File: src/rtl/shift_codec_pkg.sv
// shift_codec_pkg
// Definitions shared by the left-shift encoder and the shift decoder:
//   SHIFT_DEFAULT  default encoder shift amount
//   WIDTH_DEFAULT  default encoded/decoded word width
//   state_t        lock state machine encoding {HUNT, LOCKED}
//   word_t         decoded word as it travels downstream {err, data}
package shift_codec_pkg;

    localparam int SHIFT_DEFAULT = 2;
    localparam int WIDTH_DEFAULT = 8;

    typedef enum logic {
        HUNT   = 1'b0,
        LOCKED = 1'b1
    } state_t;

    typedef struct packed {
        logic                     err;
        logic [WIDTH_DEFAULT-1:0] data;
    } word_t;

endpackage

File: src/rtl/shift_decoder_if.sv
// shift_decoder_if
// Handshake bundle around the shift decoder.
//   in_valid / in_data / in_ready        encoded word stream into the decoder
//   out_valid / out_data / out_err / out_ready  decoded word stream out of it
// Modports:
//   master  the surrounding logic (producer of encoded words, consumer of decoded words)
//   slave   the decoder itself
interface shift_decoder_if #(
    parameter int WIDTH = 8
) ();

    logic             in_valid;
    logic [WIDTH-1:0] in_data;
    logic             in_ready;
    logic             out_valid;
    logic [WIDTH-1:0] out_data;
    logic             out_err;
    logic             out_ready;

    modport master (
        output in_valid, in_data, out_ready,
        input  in_ready, out_valid, out_data, out_err
    );

    modport slave (
        input  in_valid, in_data, out_ready,
        output in_ready, out_valid, out_data, out_err
    );

endinterface

File: src/rtl/shift_fifo.sv
// shift_fifo
// Synchronous FIFO, DEPTH entries of W bits, with full/empty flags.
//   clk, rst_n  clock and asynchronous active-low reset (flushes the FIFO)
//   push/wdata  write request; ignored while full
//   pop         read request; ignored while empty
//   rdata       head entry, zero while empty
//   full/empty  occupancy flags, derived from the registered count only
module shift_fifo #(
    parameter int W     = 9,
    parameter int DEPTH = 4
) (
    input  logic         clk,
    input  logic         rst_n,
    input  logic         push,
    input  logic         pop,
    input  logic [W-1:0] wdata,
    output logic [W-1:0] rdata,
    output logic         full,
    output logic         empty
);

    localparam int PTR_W = $clog2(DEPTH);

    logic [W-1:0]     mem [DEPTH];
    logic [PTR_W-1:0] wr_ptr;
    logic [PTR_W-1:0] rd_ptr;
    logic [PTR_W:0]   count;
    logic             do_push;
    logic             do_pop;

    // A push into a full FIFO is refused, so a full FIFO cannot pass a word
    // straight through even if the head is popped in the same cycle.
    assign do_push = push & !full;
    assign do_pop  = pop & !empty;

    assign full  = (count == (PTR_W+1)'(DEPTH));
    assign empty = (count == '0);
    assign rdata = empty ? '0 : mem[rd_ptr];

    // Pointers wrap naturally because DEPTH is a power of two.
    always_ff @(posedge clk or negedge rst_n) begin
        if (!rst_n) begin
            wr_ptr <= '0;
            rd_ptr <= '0;
            count  <= '0;
        end else begin
            if (do_push) begin
                wr_ptr <= wr_ptr + PTR_W'(1);
            end
            if (do_pop) begin
                rd_ptr <= rd_ptr + PTR_W'(1);
            end
            case ({do_push, do_pop})
                2'b10:   count <= count + (PTR_W+1)'(1);
                2'b01:   count <= count - (PTR_W+1)'(1);
                default: count <= count;
            endcase
        end
    end

    // Storage needs no reset: empty gates rdata until an entry is written.
    always_ff @(posedge clk) begin
        if (do_push) begin
            mem[wr_ptr] <= wdata;
        end
    end

endmodule

File: src/rtl/shift_decoder.sv
// shift_decoder
// Receive side of the left-shift codec. Encoded words carry the payload
// shifted left by SHIFT with the low SHIFT guard bits zero. The decoder
// shifts them back, flags non-zero guard bits, qualifies the stream with a
// HUNT/LOCKED state machine and buffers decoded words in a FIFO.
//   clk, rst_n  clock and asynchronous active-low reset
//   bus         shift_decoder_if slave: in_valid/in_data/in_ready,
//               out_valid/out_data/out_err/out_ready
//   locked      state machine is in LOCKED
//   err_count   accepted words with bad guard bits, saturating
module shift_decoder
    import shift_codec_pkg::*;
#(
    parameter int WIDTH  = WIDTH_DEFAULT,
    parameter int SHIFT  = SHIFT_DEFAULT,
    parameter int DEPTH  = 4,
    parameter int CNT_W  = 16,
    parameter int LOCK_N = 2,
    parameter int LOSS_N = 3
) (
    input  logic             clk,
    input  logic             rst_n,
    shift_decoder_if.slave   bus,
    output logic             locked,
    output logic [CNT_W-1:0] err_count
);

    localparam int CLEAN_W = $clog2(LOCK_N + 1);
    localparam int ERR_W   = $clog2(LOSS_N + 1);

    state_t             state;
    logic [CLEAN_W-1:0] clean_run;
    logic [ERR_W-1:0]   err_run;

    logic               accept;
    logic               gerr;
    logic               push;
    logic               full;
    logic               empty;
    logic [WIDTH-1:0]   payload;
    logic [WIDTH:0]     fifo_rdata;

    assign accept  = bus.in_valid & bus.in_ready;
    assign gerr    = |bus.in_data[SHIFT-1:0];
    assign payload = bus.in_data >> SHIFT;

    // While hunting, errored words are dropped; once locked everything is
    // forwarded with its error flag so the consumer sees the damage.
    assign push = accept & ((state == LOCKED) | !gerr);

    assign bus.in_ready  = !full;
    assign bus.out_valid = !empty;
    assign bus.out_data  = fifo_rdata[WIDTH-1:0];
    assign bus.out_err   = fifo_rdata[WIDTH];

    shift_fifo #(
        .W     (WIDTH + 1),
        .DEPTH (DEPTH)
    ) u_fifo (
        .clk   (clk),
        .rst_n (rst_n),
        .push  (push),
        .pop   (bus.out_ready),
        .wdata ({gerr, payload}),
        .rdata (fifo_rdata),
        .full  (full),
        .empty (empty)
    );

    // Lock qualification and error statistics. Only accepted words advance
    // anything. The run counters transition on the word that would make them
    // reach their threshold, so they never exceed LOCK_N / LOSS_N.
    always_ff @(posedge clk or negedge rst_n) begin
        if (!rst_n) begin
            state     <= HUNT;
            locked    <= 1'b0;
            clean_run <= '0;
            err_run   <= '0;
            err_count <= '0;
        end else if (accept) begin
            if (gerr && (err_count != {CNT_W{1'b1}})) begin
                err_count <= err_count + CNT_W'(1);
            end
            case (state)
                HUNT: begin
                    if (gerr) begin
                        clean_run <= '0;
                    end else if (clean_run == CLEAN_W'(LOCK_N - 1)) begin
                        state     <= LOCKED;
                        locked    <= 1'b1;
                        clean_run <= '0;
                    end else begin
                        clean_run <= clean_run + CLEAN_W'(1);
                    end
                end
                LOCKED: begin
                    if (!gerr) begin
                        err_run <= '0;
                    end else if (err_run == ERR_W'(LOSS_N - 1)) begin
                        state   <= HUNT;
                        locked  <= 1'b0;
                        err_run <= '0;
                    end else begin
                        err_run <= err_run + ERR_W'(1);
                    end
                end
                default: begin
                    state  <= HUNT;
                    locked <= 1'b0;
                end
            endcase
        end
    end

endmodule

File: src/flat_wrapper.sv
// flat-port wrapper written by rule: the top's interface ports become plain ports
module shift_decoder_flat import shift_codec_pkg::*;
#(
    parameter int WIDTH  = WIDTH_DEFAULT,
    parameter int SHIFT  = SHIFT_DEFAULT,
    parameter int DEPTH  = 4,
    parameter int CNT_W  = 16,
    parameter int LOCK_N = 2,
    parameter int LOSS_N = 3
)
  (clk, rst_n, locked, err_count, bus_in_valid, bus_in_data, bus_out_ready, bus_in_ready, bus_out_valid, bus_out_data, bus_out_err);
  shift_decoder_if #(.WIDTH(WIDTH)) bus_i ();
  input  logic clk;
  input  logic rst_n;
  output logic locked;
  output logic [CNT_W-1:0] err_count;
  input wire logic [$bits(bus_i.in_valid)-1:0] bus_in_valid;
  input wire logic [$bits(bus_i.in_data)-1:0] bus_in_data;
  input wire logic [$bits(bus_i.out_ready)-1:0] bus_out_ready;
  output wire logic [$bits(bus_i.in_ready)-1:0] bus_in_ready;
  output wire logic [$bits(bus_i.out_valid)-1:0] bus_out_valid;
  output wire logic [$bits(bus_i.out_data)-1:0] bus_out_data;
  output wire logic [$bits(bus_i.out_err)-1:0] bus_out_err;
  assign bus_i.in_valid = bus_in_valid;
  assign bus_i.in_data = bus_in_data;
  assign bus_i.out_ready = bus_out_ready;
  assign bus_in_ready = bus_i.in_ready;
  assign bus_out_valid = bus_i.out_valid;
  assign bus_out_data = bus_i.out_data;
  assign bus_out_err = bus_i.out_err;
  shift_decoder #(.WIDTH(WIDTH), .SHIFT(SHIFT), .DEPTH(DEPTH), .CNT_W(CNT_W), .LOCK_N(LOCK_N), .LOSS_N(LOSS_N)) u_core (.clk(clk), .rst_n(rst_n), .bus(bus_i), .locked(locked), .err_count(err_count));
endmodule
File: config.mk
export PLATFORM = asap7
export DESIGN_NAME = shift_decoder_flat
export DESIGN_NICKNAME = d
export VERILOG_FILES = /design/src/rtl/shift_codec_pkg.sv /design/src/rtl/shift_decoder_if.sv /design/src/rtl/shift_fifo.sv /design/src/rtl/shift_decoder.sv /design/src/flat_wrapper.sv
export SDC_FILE = /design/constraint.sdc
export NUM_CORES = 1
export LEC_CHECK = 0
export BUFFER_PORTS_ARGS = -buffer_cell BUFx2_ASAP7_75t_R
export CORE_UTILIZATION = 53
export CORNER = BC
export DETAILED_ROUTE_END_ITERATION = 10
export PLACE_DENSITY = 0.8
export SLEW_MARGIN = 20
export SYNTH_ARGS = -nofsm -noshare
export SYNTH_HDL_FRONTEND = slang
export SYNTH_HIERARCHICAL = 1
export SYNTH_MINIMUM_KEEP_SIZE = 0
export SYNTH_SLANG_ARGS = --single-unit
File: constraint.sdc
# times in ps, capacitances in fF
create_clock -name clk -period 250 [get_ports clk]
set_input_delay 25 -clock clk [delete_from_list [all_inputs] [get_ports clk]]
set_output_delay 25 -clock clk [all_outputs]
set_load 10 [all_outputs]
# Word-level counts from Yosys, hierarchy flattened
# Memory sizes are Yosys's and may differ from the RTL's.
# Index checks and enable logic that the tools add are counted.
op_classes:
  add_sub_neg: 7
  eq_ne: 10
  muxes: 18
  bitwise: 6
  reduce_logical: 11
ops:
  columns: ["op", "n"]
  rows:
  - ["16-bit by 1-bit adder with 16-bit output, second input constant", 1]
  - ["16-bit inequality test, second input constant", 1]
  - ["1-bit 2-to-1 mux", 10]
  - ["9-bit 2-to-1 mux", 1]
  - ["2-bit by 1-bit adder with 2-bit output, second input constant", 4]
  - ["2-bit 2-to-1 mux", 4]
  - ["2-bit inequality test, second input constant", 3]
  - ["3-bit one-hot mux with 2 select lines", 1]
  - ["2-bit AND reduction", 3]
  - ["5-bit AND reduction", 1]
  - ["1-bit bitwise AND", 4]
  - ["2-bit by 1-bit == test with 1-bit output, second input constant", 2]
  - ["2-bit == test, second input constant", 2]
  - ["1-bit one-hot mux with 2 select lines", 2]
  - ["3-bit by 1-bit adder with 3-bit output, second input constant", 1]
  - ["3-bit == test, second input constant", 1]
  - ["1-bit logical NOT", 3]
  - ["3-bit logical NOT", 1]
  - ["3-bit by 1-bit subtractor with 3-bit output, second input constant", 1]
  - ["2-bit by 1-bit inequality test with 1-bit output, second input constant", 1]
  - ["2-bit nonzero test", 1]
  - ["2-bit OR reduction", 1]
  - ["1-bit logical AND", 1]
  - ["1-bit NOT", 1]
  - ["1-bit bitwise OR", 1]
word_totals:
  ff_bits: 29
  mem_bits_rw: 28
  word_cells: 61
  memories: 1
memory_table:
  columns: ["memory", "depth", "width", "read_ports", "rd_clocked_by_memory_dff", "wr", "line", "rtl"]
  rows:
  - ["u_core.u_fifo.mem", 4, 7, 1, 0, 1, "shift_fifo.sv:24", "logic [W-1:0] mem [DEPTH];"]

# Depth between registers and ports, before layout
# Gate-level depths: netlist of run 1.
depth:
  word_depth: 7
  ltp_mapped: 9

# Hierarchy
# Netlist of run 1, hierarchy kept.
modules_own_cells:
  columns: ["mod", "instances", "cells_per_inst", "area_each_um2"]
  rows:
  - ["shift_fifo", 1, 246, 31.624]
  - ["shift_decoder", 1, 112, 16.796]

# Worst setup path after synthesis of run 1
# No wires, ideal clock.
synth_timing:
  path_type: "register to register"
  startpoint: "register u_core.u_fifo.count[2]"
  endpoint: "memory u_core/u_fifo/mem[0][8] (netlist bit)"
  setup_time_ps: 15.1
  arrival_time_ps: 272.7
  required_time_ps: 234.9
  path_slack_ps: -37.8
  stages_incl_launch_ff: 9
  n_path_buf: 1
  period_less_slack_ps: 287.8
  cell_sequence: "DFFASRHQNx1 INVx2 AND3x2 INVx1 OA211x2 NAND3x1 AO31x2 BUFx3 OA21x2"
synth_between:
  elab_chain_cells: 7
synth_lines:
  columns: ["element", "line", "rtl"]
  rows:
  - ["start, declared", "shift_fifo.sv:27", "logic [PTR_W:0] count;"]
  - ["start signal, assigned", "shift_fifo.sv:54", "2'b10: count <= count + (PTR_W+1)'(1);"]
  - ["start signal, assigned", "shift_fifo.sv:55", "2'b01: count <= count - (PTR_W+1)'(1);"]
  - ["start signal, assigned", "shift_fifo.sv:56", "default: count <= count;"]
  - ["3-bit == test", "shift_fifo.sv:36", "assign full = (count == (PTR_W+1)'(DEPTH));"]
  - ["via u_core.full", "shift_decoder.sv:38", "logic full;"]
  - ["1-bit logical NOT", "shift_decoder.sv:51", "assign bus.in_ready = !full;"]
  - ["via bus_in_ready", "flat_wrapper.sv:20", "output wire logic [$bits(bus_i.in_ready)-1:0] bus_in_ready;"]
  - ["1-bit bitwise AND", "shift_decoder.sv:43", "assign accept = bus.in_valid & bus.in_ready;"]
  - ["1-bit bitwise AND", "shift_decoder.sv:49", "assign push = accept & ((state == LOCKED) | !gerr);"]
  - ["via u_core.push", "shift_decoder.sv:37", "logic push;"]
  - ["1-bit bitwise AND", "shift_fifo.sv:33", "assign do_push = push & !full;"]
  - ["1-bit 2-to-1 mux", "shift_fifo.sv:63", "if (do_push) begin"]
  - ["1-bit 2-to-1 mux (implied by the code)", "shift_fifo.sv:64", "mem[wr_ptr] <= wdata;"]
  - ["end, declared", "shift_fifo.sv:24", null]
# The timed path passes the listed nets, and every way through them passes these cells.

# Worst setup path after layout of run 1
layout_timing:
  startpoint: "register u_core.u_fifo.rd_ptr[0]"
  endpoint: "output bus_out_data[3]"
layout_between:
  elab_chain_cells: 2
layout_lines:
  columns: ["element", "line", "rtl"]
  rows:
  - ["start, declared", "shift_fifo.sv:26", "logic [PTR_W-1:0] rd_ptr;"]
  - ["start signal, assigned", "shift_fifo.sv:51", "rd_ptr <= rd_ptr + PTR_W'(1);"]
  - ["memory read 4 x 7 bit", null, null]
  - ["9-bit 2-to-1 mux", "shift_fifo.sv:38", "assign rdata = empty ? '0 : mem[rd_ptr];"]
  - ["end, declared", "flat_wrapper.sv:22", "output wire logic [$bits(bus_i.out_data)-1:0] bus_out_data;"]
# No other way between the ends.

==> flow_summary.toml, run 1 <==
[detailed_routing]
m4WireLength_um = 79
firstDrtPassIters = 3
vias = 3359
wirelength_um = 877
antenna_left = 0
avgRoutedWirePerCell_um = 1.69
m2_length_um = 331
drtIter0Drc = 75
wl_m3_um = 439
routed_via_density = 6.48
drc = 0

[cells_and_area]
drive_gt1_frac = 0.359
stdcell_count = 518
mostFrequentLayoutCells = "INVx1 (58), BUFx2 (56), DFFHQNx1 (36), NAND2x1 (34)"
layout_commonest_cell = "INVx1"
antennaDiodeCount = 0
syn2layout_area_growth_pct = 16.8
nNetsFinal = 455

[power_and_ir_drop]
powerDensity_nw_per_um2 = 41100
vdd_ir_drop_max_mv = 13.1
p_int_w = 0.00134
clkPwrFrac = 0.137
leakagePower_nw = 30.4
pwr-share-seq = 0.345
p_sw_w = 0.000985
combPwrFrac = 0.517
switching_share = 0.424

[timing]
period_share = 0.956
rsz0062_at_grt = "false"
clock_skew_ps = 4.65
setup-violations-final = 0
max_freq_mhz = 4190
worst_slew_pin_slew_ps = 95.1
timing.final.crit_period_ps = 239
relSlewSlack = 0.703
fin_tns_setup_ps = 0
hold_viol_final = 0
slew_viol_final = 0

[die]
die_y_um = 11.6
start_util = 0.539
core-area_um2 = 89.8
dieArea_um2 = 134
io_pins = 40
die_x_um = 11.6
rows = 35

[logic_synthesis]
yosysTopAreaCell = "DFFASRHQNx1"
synthFlopType = "DFFHQNx1"
syn_area_um2 = 48.4
synth_compound_area_frac = 0.191
synth-adder-area-share = 0
syn_inst = 358
synth_comb_area_leader = "simple AND/OR/NAND/NOR gates"
synth-async-reset-ratio = 0.446
yosys.area.top_type_share = 0.227
ys_warn_count = 34
synth.distinct_cells = 36
synthXorXnorAreaFrac = 0.0479
seq_area_frac_synth = 0.444
syn_avg_cell_area_um2 = 0.135
ys_top_cells_by_area = "DFFASRHQNx1 (23%), DFFHQNx1 (22%), NAND2x1 (6.1%)"
synth_seq_cells = 65
yosys.area_share.simple = 0.219

[worst_setup_path]
timing.rr.start = "u_core/u_fifo/count[2]"
cpPeakStageDelay_ps = 44
slowest_stage = "DFFASRHQNx1"
crit_fanout = 38
path_class = "reg2out"
reg2reg_to = "u_core/u_fifo/mem[0][6]"
cp.required_ps = 225
start_kind = "register"
cp_cell_sequence = "BUFx4f, NAND2x1, OA211x2, OA21x2, BUFx2"
rrSetupSlack_ps = 21
reg2regPathDepth = 7
cp.arrival_ps = 214
endpoint_kind = "output port"

[place]
place_inst = 494
gp_congestion = 0.563
io_buffers = 39
hpwl_um = 625

[clock_tree]
cts_tree = "built"
cts_buffer_depth = 2
clk_latency_ps = 47
clock-sinks = 65
cts_buffers = 9
clk_pin_slew_ps = 25
cts-htree-levels = 3
root_buffer = "BUFx2"

[job]
cap_violations = 0

[grt]
grt_pass1_wl_um = 1490
grt_usage = 0.0855
grt-ovfl-total = 0
grt_pass1_vias = 3188
grt_start_max_net_pins = 39

[run_status]
status = "completed"

[min_path]
hold_path_end = "u_core/u_fifo/mem[0][5]"
hold_depth = 3
min-delay-path-class = "in2reg"
min-delay-start = "bus_in_data[7]"
layer usage:
| metal | track usage | vias to the layer above | part of all wire |
|---|---|---|---|
| M7 | 0 | - | 0 |
| M2 | 0.186 | 1829 | 0.38 |
| M1 | - | 1333 | - |
| M4 | 0.0288 | 29 | 0.090 |
| M5 | 0.0299 | 0 | 0.029 |
| M3 | 0.174 | 168 | 0.50 |
| M6 | 0 | 0 | 0 |
final cells by class:
type	instances	area [um^2]
inverters	62	2.80
multi-input cells	209	22.2
flip-flops and latches	65	21.5
clock inverters	3	0.204
tie cells	37	1.62
repair buffers	59	4.51
clock buffers	13	1.68
fillers	459	33.2
well taps	70	2.04
worst max-delay path: cells and delay by family (launching register included):
family                 cells  cell delay (ps)
AOI/OAI and AO/OA          2               44
buffers and inverters      2               57
DFF                        1               44
and+or+nand+nor            1                9
cells by family (layout without fill, tap and decap cells):
| group | count (synthesis) | in the layout |
|---|---|---|
| other | 3 | 37 |
| and+or+nand+nor | 110 | 110 |
| buffers and inverters | 81 | 137 |
| AOI/OAI and AO/OA | 85 | 85 |
| xor gates and xnor gates | 14 | 14 |
| DFF | 65 | 65 |
Yosys cell counts (3+ instances only):
cell type,n
AND3x1,12
AND4x1,18
AO21x1,10
AO21x2,20
AOI21x1,3
BUFx2,8
BUFx3,5
BUFx6f,6
DFFASRHQNx1,29
DFFHQNx1,36
INVx1,59
NAND2x1,34
NOR2x1,6
OA211x2,20
OA21x2,24
OAI21x1,5
OR3x1,13
OR4x1,12
OR5x1,3
XNOR2x1,5
XNOR2x2,9
flip-flops by register name (all words and copies together) (netlist names):
register and flops:
u_core/err_count 16, u_core/err_run 2, u_core/state 1, u_core/u_fifo/wr_ptr 2
u_core/locked 1, u_core/clean_run 2, u_core/u_fifo/count 3, u_core/u_fifo/rd_ptr 2
u_core/u_fifo/mem 36
power groups by stage:
stage / clock (W) / combinational (W) / sequential, W
2_1_floorplan: 0 / 0.00106 / 0.000792
3_3_place_gp: 0 / 0.00119 / 0.000815
3_5_place_dp: 0 / 0.00120 / 0.000818
4_1_cts: 0.000319 / 0.00120 / 0.000802
5_1_grt: 0.000333 / 0.00125 / 0.000815
6_report: 0.000319 / 0.00120 / 0.000803
worst max-delay path by stage:
stage                            startpoint                       to  slack (ps)  cells past startpoint
floorplan            u_core/u_fifo/count[2]  u_core/u_fifo/mem[0][8]        0.03                      8
global placement     u_core/u_fifo/count[2]  u_core/u_fifo/mem[0][5]          28                      7
detailed placement   u_core/u_fifo/count[2]  u_core/u_fifo/mem[0][6]          25                      7
CTS                 u_core/u_fifo/rd_ptr[0]          bus_out_data[3]           7                      5
global route         u_core/u_fifo/count[0]            bus_out_valid           1                      5
finish              u_core/u_fifo/rd_ptr[0]          bus_out_data[3]          11                      5
what timing repair did:
action                                  in CTS  in global routing
hold endpoints to repair                    35                  3
endpoints found under the setup margin       0                  5
setup buffers                                0                  0
hold buffers                                 7                  1
resized for setup                            0                  2
through the flow:
stage	setup slack [ps]	util	hold slack (ps)	total power [W]	area, um^2
global route	1.48	0.630	4.76	0.00240	56.6
CTS	7.45	0.629	0.0966	0.00232	56.5
detailed placement	24.6	0.602	40.9	0.00202	54.1
floorplan	0.0310	-	8.10	0.00185	50.1
finish	11.1	0.630	6.97	0.00232	56.6
global placement	28.1	0.602	40.0	0.00200	54.1
Power figures use the tool's default switching activity.
==> run 2, diff against run 1 <==
BUFFER_PORTS_ARGS = default   (was -buffer_cell BUFx2_ASAP7_75t_R)
CORE_UTILIZATION = 55   (was 53)
DONT_BUFFER_PORTS = 1   (was default)
PLACE_DENSITY = 0.78   (was 0.8)
==> run 2 against run 1 <==
Effect of this change: final cell count fell by 4.6%; register-to-register slack got worse by 8 ps; core utilization rose by 1.2 points; clock power fell by 5%; worst setup slack improved by 0.47 ps; via count fell by 0.24%; highest routed layer unchanged.
==> flow_summary.toml, run 2 (synthesized netlist as in run 1, its figures left out) <==
[run_status]
status = "completed"

[clock_tree]
cts-htree-levels = 3
root_buffer = "BUFx2"
clk_pin_slew_ps = 28
cts_buffer_depth = 2
cts_tree = "built"
cts_buffers = 9
clock-sinks = 65
clk_latency_ps = 47

[timing]
setup-violations-final = 0
rsz0062_at_grt = "false"
clock_skew_ps = 4.12
relSlewSlack = 0.704
slew_viol_final = 0
worst_slew_pin_slew_ps = 94.9
fin_tns_setup_ps = 0
period_share = 0.954
hold_viol_final = 0
timing.final.crit_period_ps = 238
max_freq_mhz = 4190

[detailed_routing]
m4WireLength_um = 97
top_layer_used = "M5"
wl_m3_um = 406
drc = 0
routed_via_density = 6.78
drtIter0Drc = 85
antenna_left = 0
m2_length_um = 332
firstDrtPassIters = 4
wirelength_um = 871
vias = 3351
avgRoutedWirePerCell_um = 1.76

[cells_and_area]
syn2layout_area_growth_pct = 13.7
final_util = 0.642
layout_commonest_cell = "INVx1"
nNetsFinal = 433
top_regs = "u_core/u_fifo/mem: 36 flops, u_core/err_count: 16 flops, u_core/u_fifo/count: 3 flops"
nFillCells = 456
largest_reg_flops = 36
drive_gt1_frac = 0.326
mostFrequentLayoutCells = "INVx1 (58), DFFHQNx1 (36), NAND2x1 (34)"
largest_register = "u_core/u_fifo/mem"
antennaDiodeCount = 0

[die]
io_pins = 40
die_x_um = 11.4
die_y_um = 11.4
dieArea_um2 = 130
core-area_um2 = 85.8
rows = 34
start_util = 0.565

[grt]
grt_pass1_vias = 2927
grt_usage = 0.0861
grt-ovfl-total = 0
grt_pass1_wl_um = 1400
grt_start_max_net_pins = 39

[worst_setup_path]
endpoint_kind = "output port"
cp.required_ps = 225
worst-path-buf-inv = 3
cpPeakStageDelay_ps = 50
cp.arrival_ps = 213
critical-path-top-delay-family = "buffers and inverters"
crit_fanout = 12
path_common_cell = "INVx1"
cp_cell_sequence = "BUFx3, NAND3x1, INVx1, INVx1"
slowest_stage = "DFFASRHQNx1"
start_kind = "register"
path_class = "reg2out"

[place]
gp_congestion = 0.549
io_buffers = 0
hpwl_um = 593

[power_and_ir_drop]
vdd_ir_drop_max_mv = 11.2
powerDensity_nw_per_um2 = 41100
leakagePower_nw = 30.1
total_power_w = 0.00226

[min_path]
min-delay-path-class = "in2async"

[job]
cap_violations = 0
-- run 2: metal layers --
layer / GRT usage / vias up
M1: - / 1288
M2: 0.208 / 1794
M3: 0.159 / 227
M4: 0.0265 / 42
M5: 0.0311 / 0
M6: 0 / 0
M7: 0 / -
-- run 2: what timing repair did --
action / in CTS / in global routing
gates resized for setup: 0 / 0
hold buffers: 18 / 2
hold endpoints to repair: 59 / 2
setup buffers: 0 / 7
setup endpoints to repair: 0 / 10
-- run 2: worst register-to-register path, stage by stage (launching register included) --
cell,delay (ps)
DFFASRHQNx1,49
INVx2,12
AND3x4,27
INVx3,6
OA211x2,31
OA31x2,39
NAND2x1,40
AO21x2,26
-- run 2: final timing paths --
check | startpoint | end | slack (ps) | cells past startpoint
max in group asynchronous | rst_n | u_core/err_count[15] | 225 | 2
max | u_core/u_fifo/count[0] | bus_out_valid | 12 | 4
min in group clk | bus_in_data[5] | u_core/u_fifo/mem[3][3] | 3 | 3
min reg2reg | u_core/clean_run[1] | u_core/clean_run[1] | 41 | 1
min | rst_n | u_core/err_run[0] | 1 | 2
max reg2reg | u_core/u_fifo/count[2] | u_core/u_fifo/mem[3][6] | 13 | 7
-- run 2: layout make-up --
type | count | area (um^2) | share of cell area
Clock inverter | 5 | 0.437 | 0.00794
Clock buffer | 11 | 1.33 | 0.0241
Tie cell | 37 | 1.62 | 0.0294
Timing Repair Buffer | 37 | 3.18 | 0.0577
Sequential cell | 65 | 21.5 | 0.390
Tap cell | 68 | 1.98 | 0.0360
Inverter | 62 | 2.80 | 0.0508
Multi-Input combinational cell | 209 | 22.2 | 0.404
-- run 2: report_power, final --
group	leakage, nW	internal (W)	switching (W)
Sequential	8.91	0.000664	0.000137
Combinational	19.8	0.000472	0.000686
Clock	1.40	0.000142	0.000160
Total	30.1	0.00128	0.000982
-- run 2: metrics by stage --
stage / area, um^2 / std cells / setup WS, ps / hold WS, ps
after floorplan: 50.1 / 392 / 0.0310 / 8.10
after global placement: 51.1 / 451 / 20.5 / 8.80
after CTS: 54.1 / 485 / 6.41 / 0.398
final: 55.1 / 494 / 11.5 / 0.995
after detailed placement: 51.1 / 451 / 15.9 / 8.83
after global routing: 55.1 / 494 / 2.89 / 0.211
==> run 3, diff against run 2 <==
ABC_AREA = 1   (was default)
==> run 3 against run 2 <==
Effect of this change: via count decreased by 0.75%; sequential share of layout area decreased by 3.2 points; cell area increased by 9.1%; maximum frequency decreased by 1.3%; critical path depth increased by 8; register-to-register slack got worse by 5 ps; total power increased by 9.0%; worst setup slack got worse by 3.2 ps; largest cell class unchanged.
==> flow_summary.toml, run 3 <==
[logic_synthesis]
syn_avg_cell_area_um2 = 0.136
syn_inst = 369
seq_area_frac_synth = 0.427
yosys.area.top_type_share = 0.219
synth_seq_cells = 65
yosysTopAreaCell = "DFFASRHQNx1"
synth_common_cells = "NAND2x1 (68), AO21x1 (43), OA21x2 (39)"
ys_warn_count = 34
synth-async-reset-ratio = 0.446
synth.distinct_cells = 27
synthFlopType = "DFFHQNx1"
ys_top_cells_by_area = "DFFASRHQNx1 (22%), DFFHQNx1 (21%), NAND2x1 (12%)"
yosysMostFrequentCell = "NAND2x1"
syn_area_um2 = 50.3

[timing]
rsz0062_at_grt = "true"
worst_slew_pin_slew_ps = 100
timing.final.crit_period_ps = 242
fin_ws_ps = 8.31
hold_viol_final = 0
max_freq_mhz = 4140
clock_skew_ps = 4.83
period_share = 0.967
relSlewSlack = 0.686
setup-violations-final = 0
hold_slack_ps = 2.08
slew_viol_final = 0

[cells_and_area]
antennaDiodeCount = 0
nFillCells = 464
largest_register = "u_core/u_fifo/mem"
layout_commonest_cell = "NAND2x1"
largest_reg_flops = 36
multi_input_comb_area_um2 = 26.0
final_util = 0.669
stdcell_area_um2 = 60.1
syn2layout_area_growth_pct = 19.5
layout.area.seq_um2 = 21.5
nNetsFinal = 481
top_regs = "u_core/u_fifo/mem: 36 flops, u_core/err_count: 16 flops, u_core/u_fifo/count: 3 flops"
drive_gt1_frac = 0.333
mostFrequentLayoutCells = "NAND2x1 (67), AO21x1 (43), OA21x2 (39), DFFHQNx1 (36)"

[detailed_routing]
wirelength_um = 831
firstDrtPassIters = 4
drtIter0Drc = 49
vias = 3326
avgRoutedWirePerCell_um = 1.53
drc = 0
routed_via_density = 6.11
antenna_left = 0

[place]
place_area_um2 = 55.4
place_worst_setup_slack_ps = 13.1
gp_congestion = 0.543
hpwl_um = 587
io_buffers = 0

[grt]
grt_start_max_net_pins = 30
grt_pass1_vias = 3081
grt_usage = 0.0771
grt_pass1_wl_um = 1370
grt-ovfl-total = 0

[power_and_ir_drop]
total_power_w = 0.00246
leakagePower_nw = 33.6
vdd_ir_drop_max_mv = 18.0
powerDensity_nw_per_um2 = 41000

[clock_tree]
root_buffer = "BUFx2"
cts_tree = "built"
clk_latency_ps = 46
clock-sinks = 65
cts_buffer_depth = 2
cts-htree-levels = 3
clk_pin_slew_ps = 27
cts_buffers = 9

[run_status]
status = "completed"

[worst_setup_path]
endpoint_kind = "register"
path_class = "reg2reg"
cp.required_ps = 287
crit_fanout = 15
cp.arrival_ps = 279
start_kind = "register"

[min_path]
min-delay-path-class = "in2async"

[job]
cap_violations = 0

[die]
dieArea_um2 = 134
rows = 35
die_y_um = 11.6
start_util = 0.560
io_pins = 40
core-area_um2 = 89.8
die_x_um = 11.6
==> run 3: changes by cell type in the layout (fill, tap and decap cells not counted), sizes merged, moves of 12 or more <==
cell	delta
NAND2	+40
BUF	+30
NOR2	+30
INV	-26
OA211	-20
AND4	-18
XOR2	+16
OA21	+15
OR3	-14
AO21	+13
OR4	-13
XNOR2	-13
AOI21	+12
==> run 3: metal layers <==
metal,vias up,global-route usage,wire (um)
M6,0,0,0
M5,0,0.0222,24
M2,1807,0.172,334
M7,-,0,0
M4,37,0.0256,63
M3,136,0.157,409
M1,1346,-,-
==> run 3: final timing paths <==
kind,from,endpoint,slack [ps],cells past startpoint
setup / recovery,u_core/u_fifo/count[0],u_core/u_fifo/mem[2][2],8,12
hold / removal,rst_n,u_core/err_count[10],2,2
setup reg to reg,u_core/u_fifo/count[0],u_core/u_fifo/mem[2][2],8,12
hold reg to reg,u_core/u_fifo/mem[1][5],u_core/u_fifo/mem[1][5],45,2
max in group asynchronous,rst_n,u_core/u_fifo/wr_ptr[1],225,2
min in group clk,bus_in_data[7],u_core/u_fifo/mem[2][5],9,3
==> run 3: timing repair <==
action,CTS,global route
hold endpoints to repair,56,1
setup buffers,0,19
pin swaps,0,4
hold buffers,22,1
resized for setup,1,0
setup endpoints to repair,10,6
==> run 3: stage by stage <==
| stage | instances | setup TNS, ps |
|---|---|---|
| after floorplan | 403 | -638 |
| after detailed placement | 486 | 0 |
| after global routing | 544 | -8.47 |
| after CTS | 524 | 0 |
| after global placement | 486 | 0 |
| final | 544 | 0 |
==> run 3: critical path, cell delays in order, from the launching register on <==
cell	delay (ps)
DFFASRHQNx1	52
NAND2x2	14
NOR2x1	12
INVx3	9
NAND2x2	10
NOR2x2	12
AO21x1	18
OAI21x1	19
NOR2x2	16
NAND2x2	23
BUFx3	22
NAND2x1	7
OA21x2	16
==> run 3: power breakdown <==
part / switching [W] / total (W) / internal (W)
clock: 0.000141 / 0.000222 / 0.0000813
sequential: 0.000135 / 0.000770 / 0.000635
combinational: 0.000807 / 0.00147 / 0.000665
total: 0.00108 / 0.00246 / 0.00138
==> run 3: cells by family (layout without fill, tap and decap cells) <==
| kind of cell | after synthesis | count (layout) | synth area share |
|---|---|---|---|
| xor+xnor | 17 | 17 | 0.0542 |
| flops | 65 | 65 | 0.427 |
| compound gates | 108 | 108 | 0.214 |
| simple gates | 128 | 128 | 0.245 |
| other cells | 3 | 37 | 0.00261 |
| buf+inv | 48 | 119 | 0.0560 |
==> run 3: layout make-up <==
type | instances | area share
Clock buffer | 13 | 0.0167
Tap cell | 70 | 0.0340
Timing Repair Buffer | 65 | 0.0998
Inverter | 38 | 0.0291
Tie cell | 37 | 0.0269
Multi-Input combinational cell | 253 | 0.432
Sequential cell | 65 | 0.358
Clock inverter | 3 | 0.00364
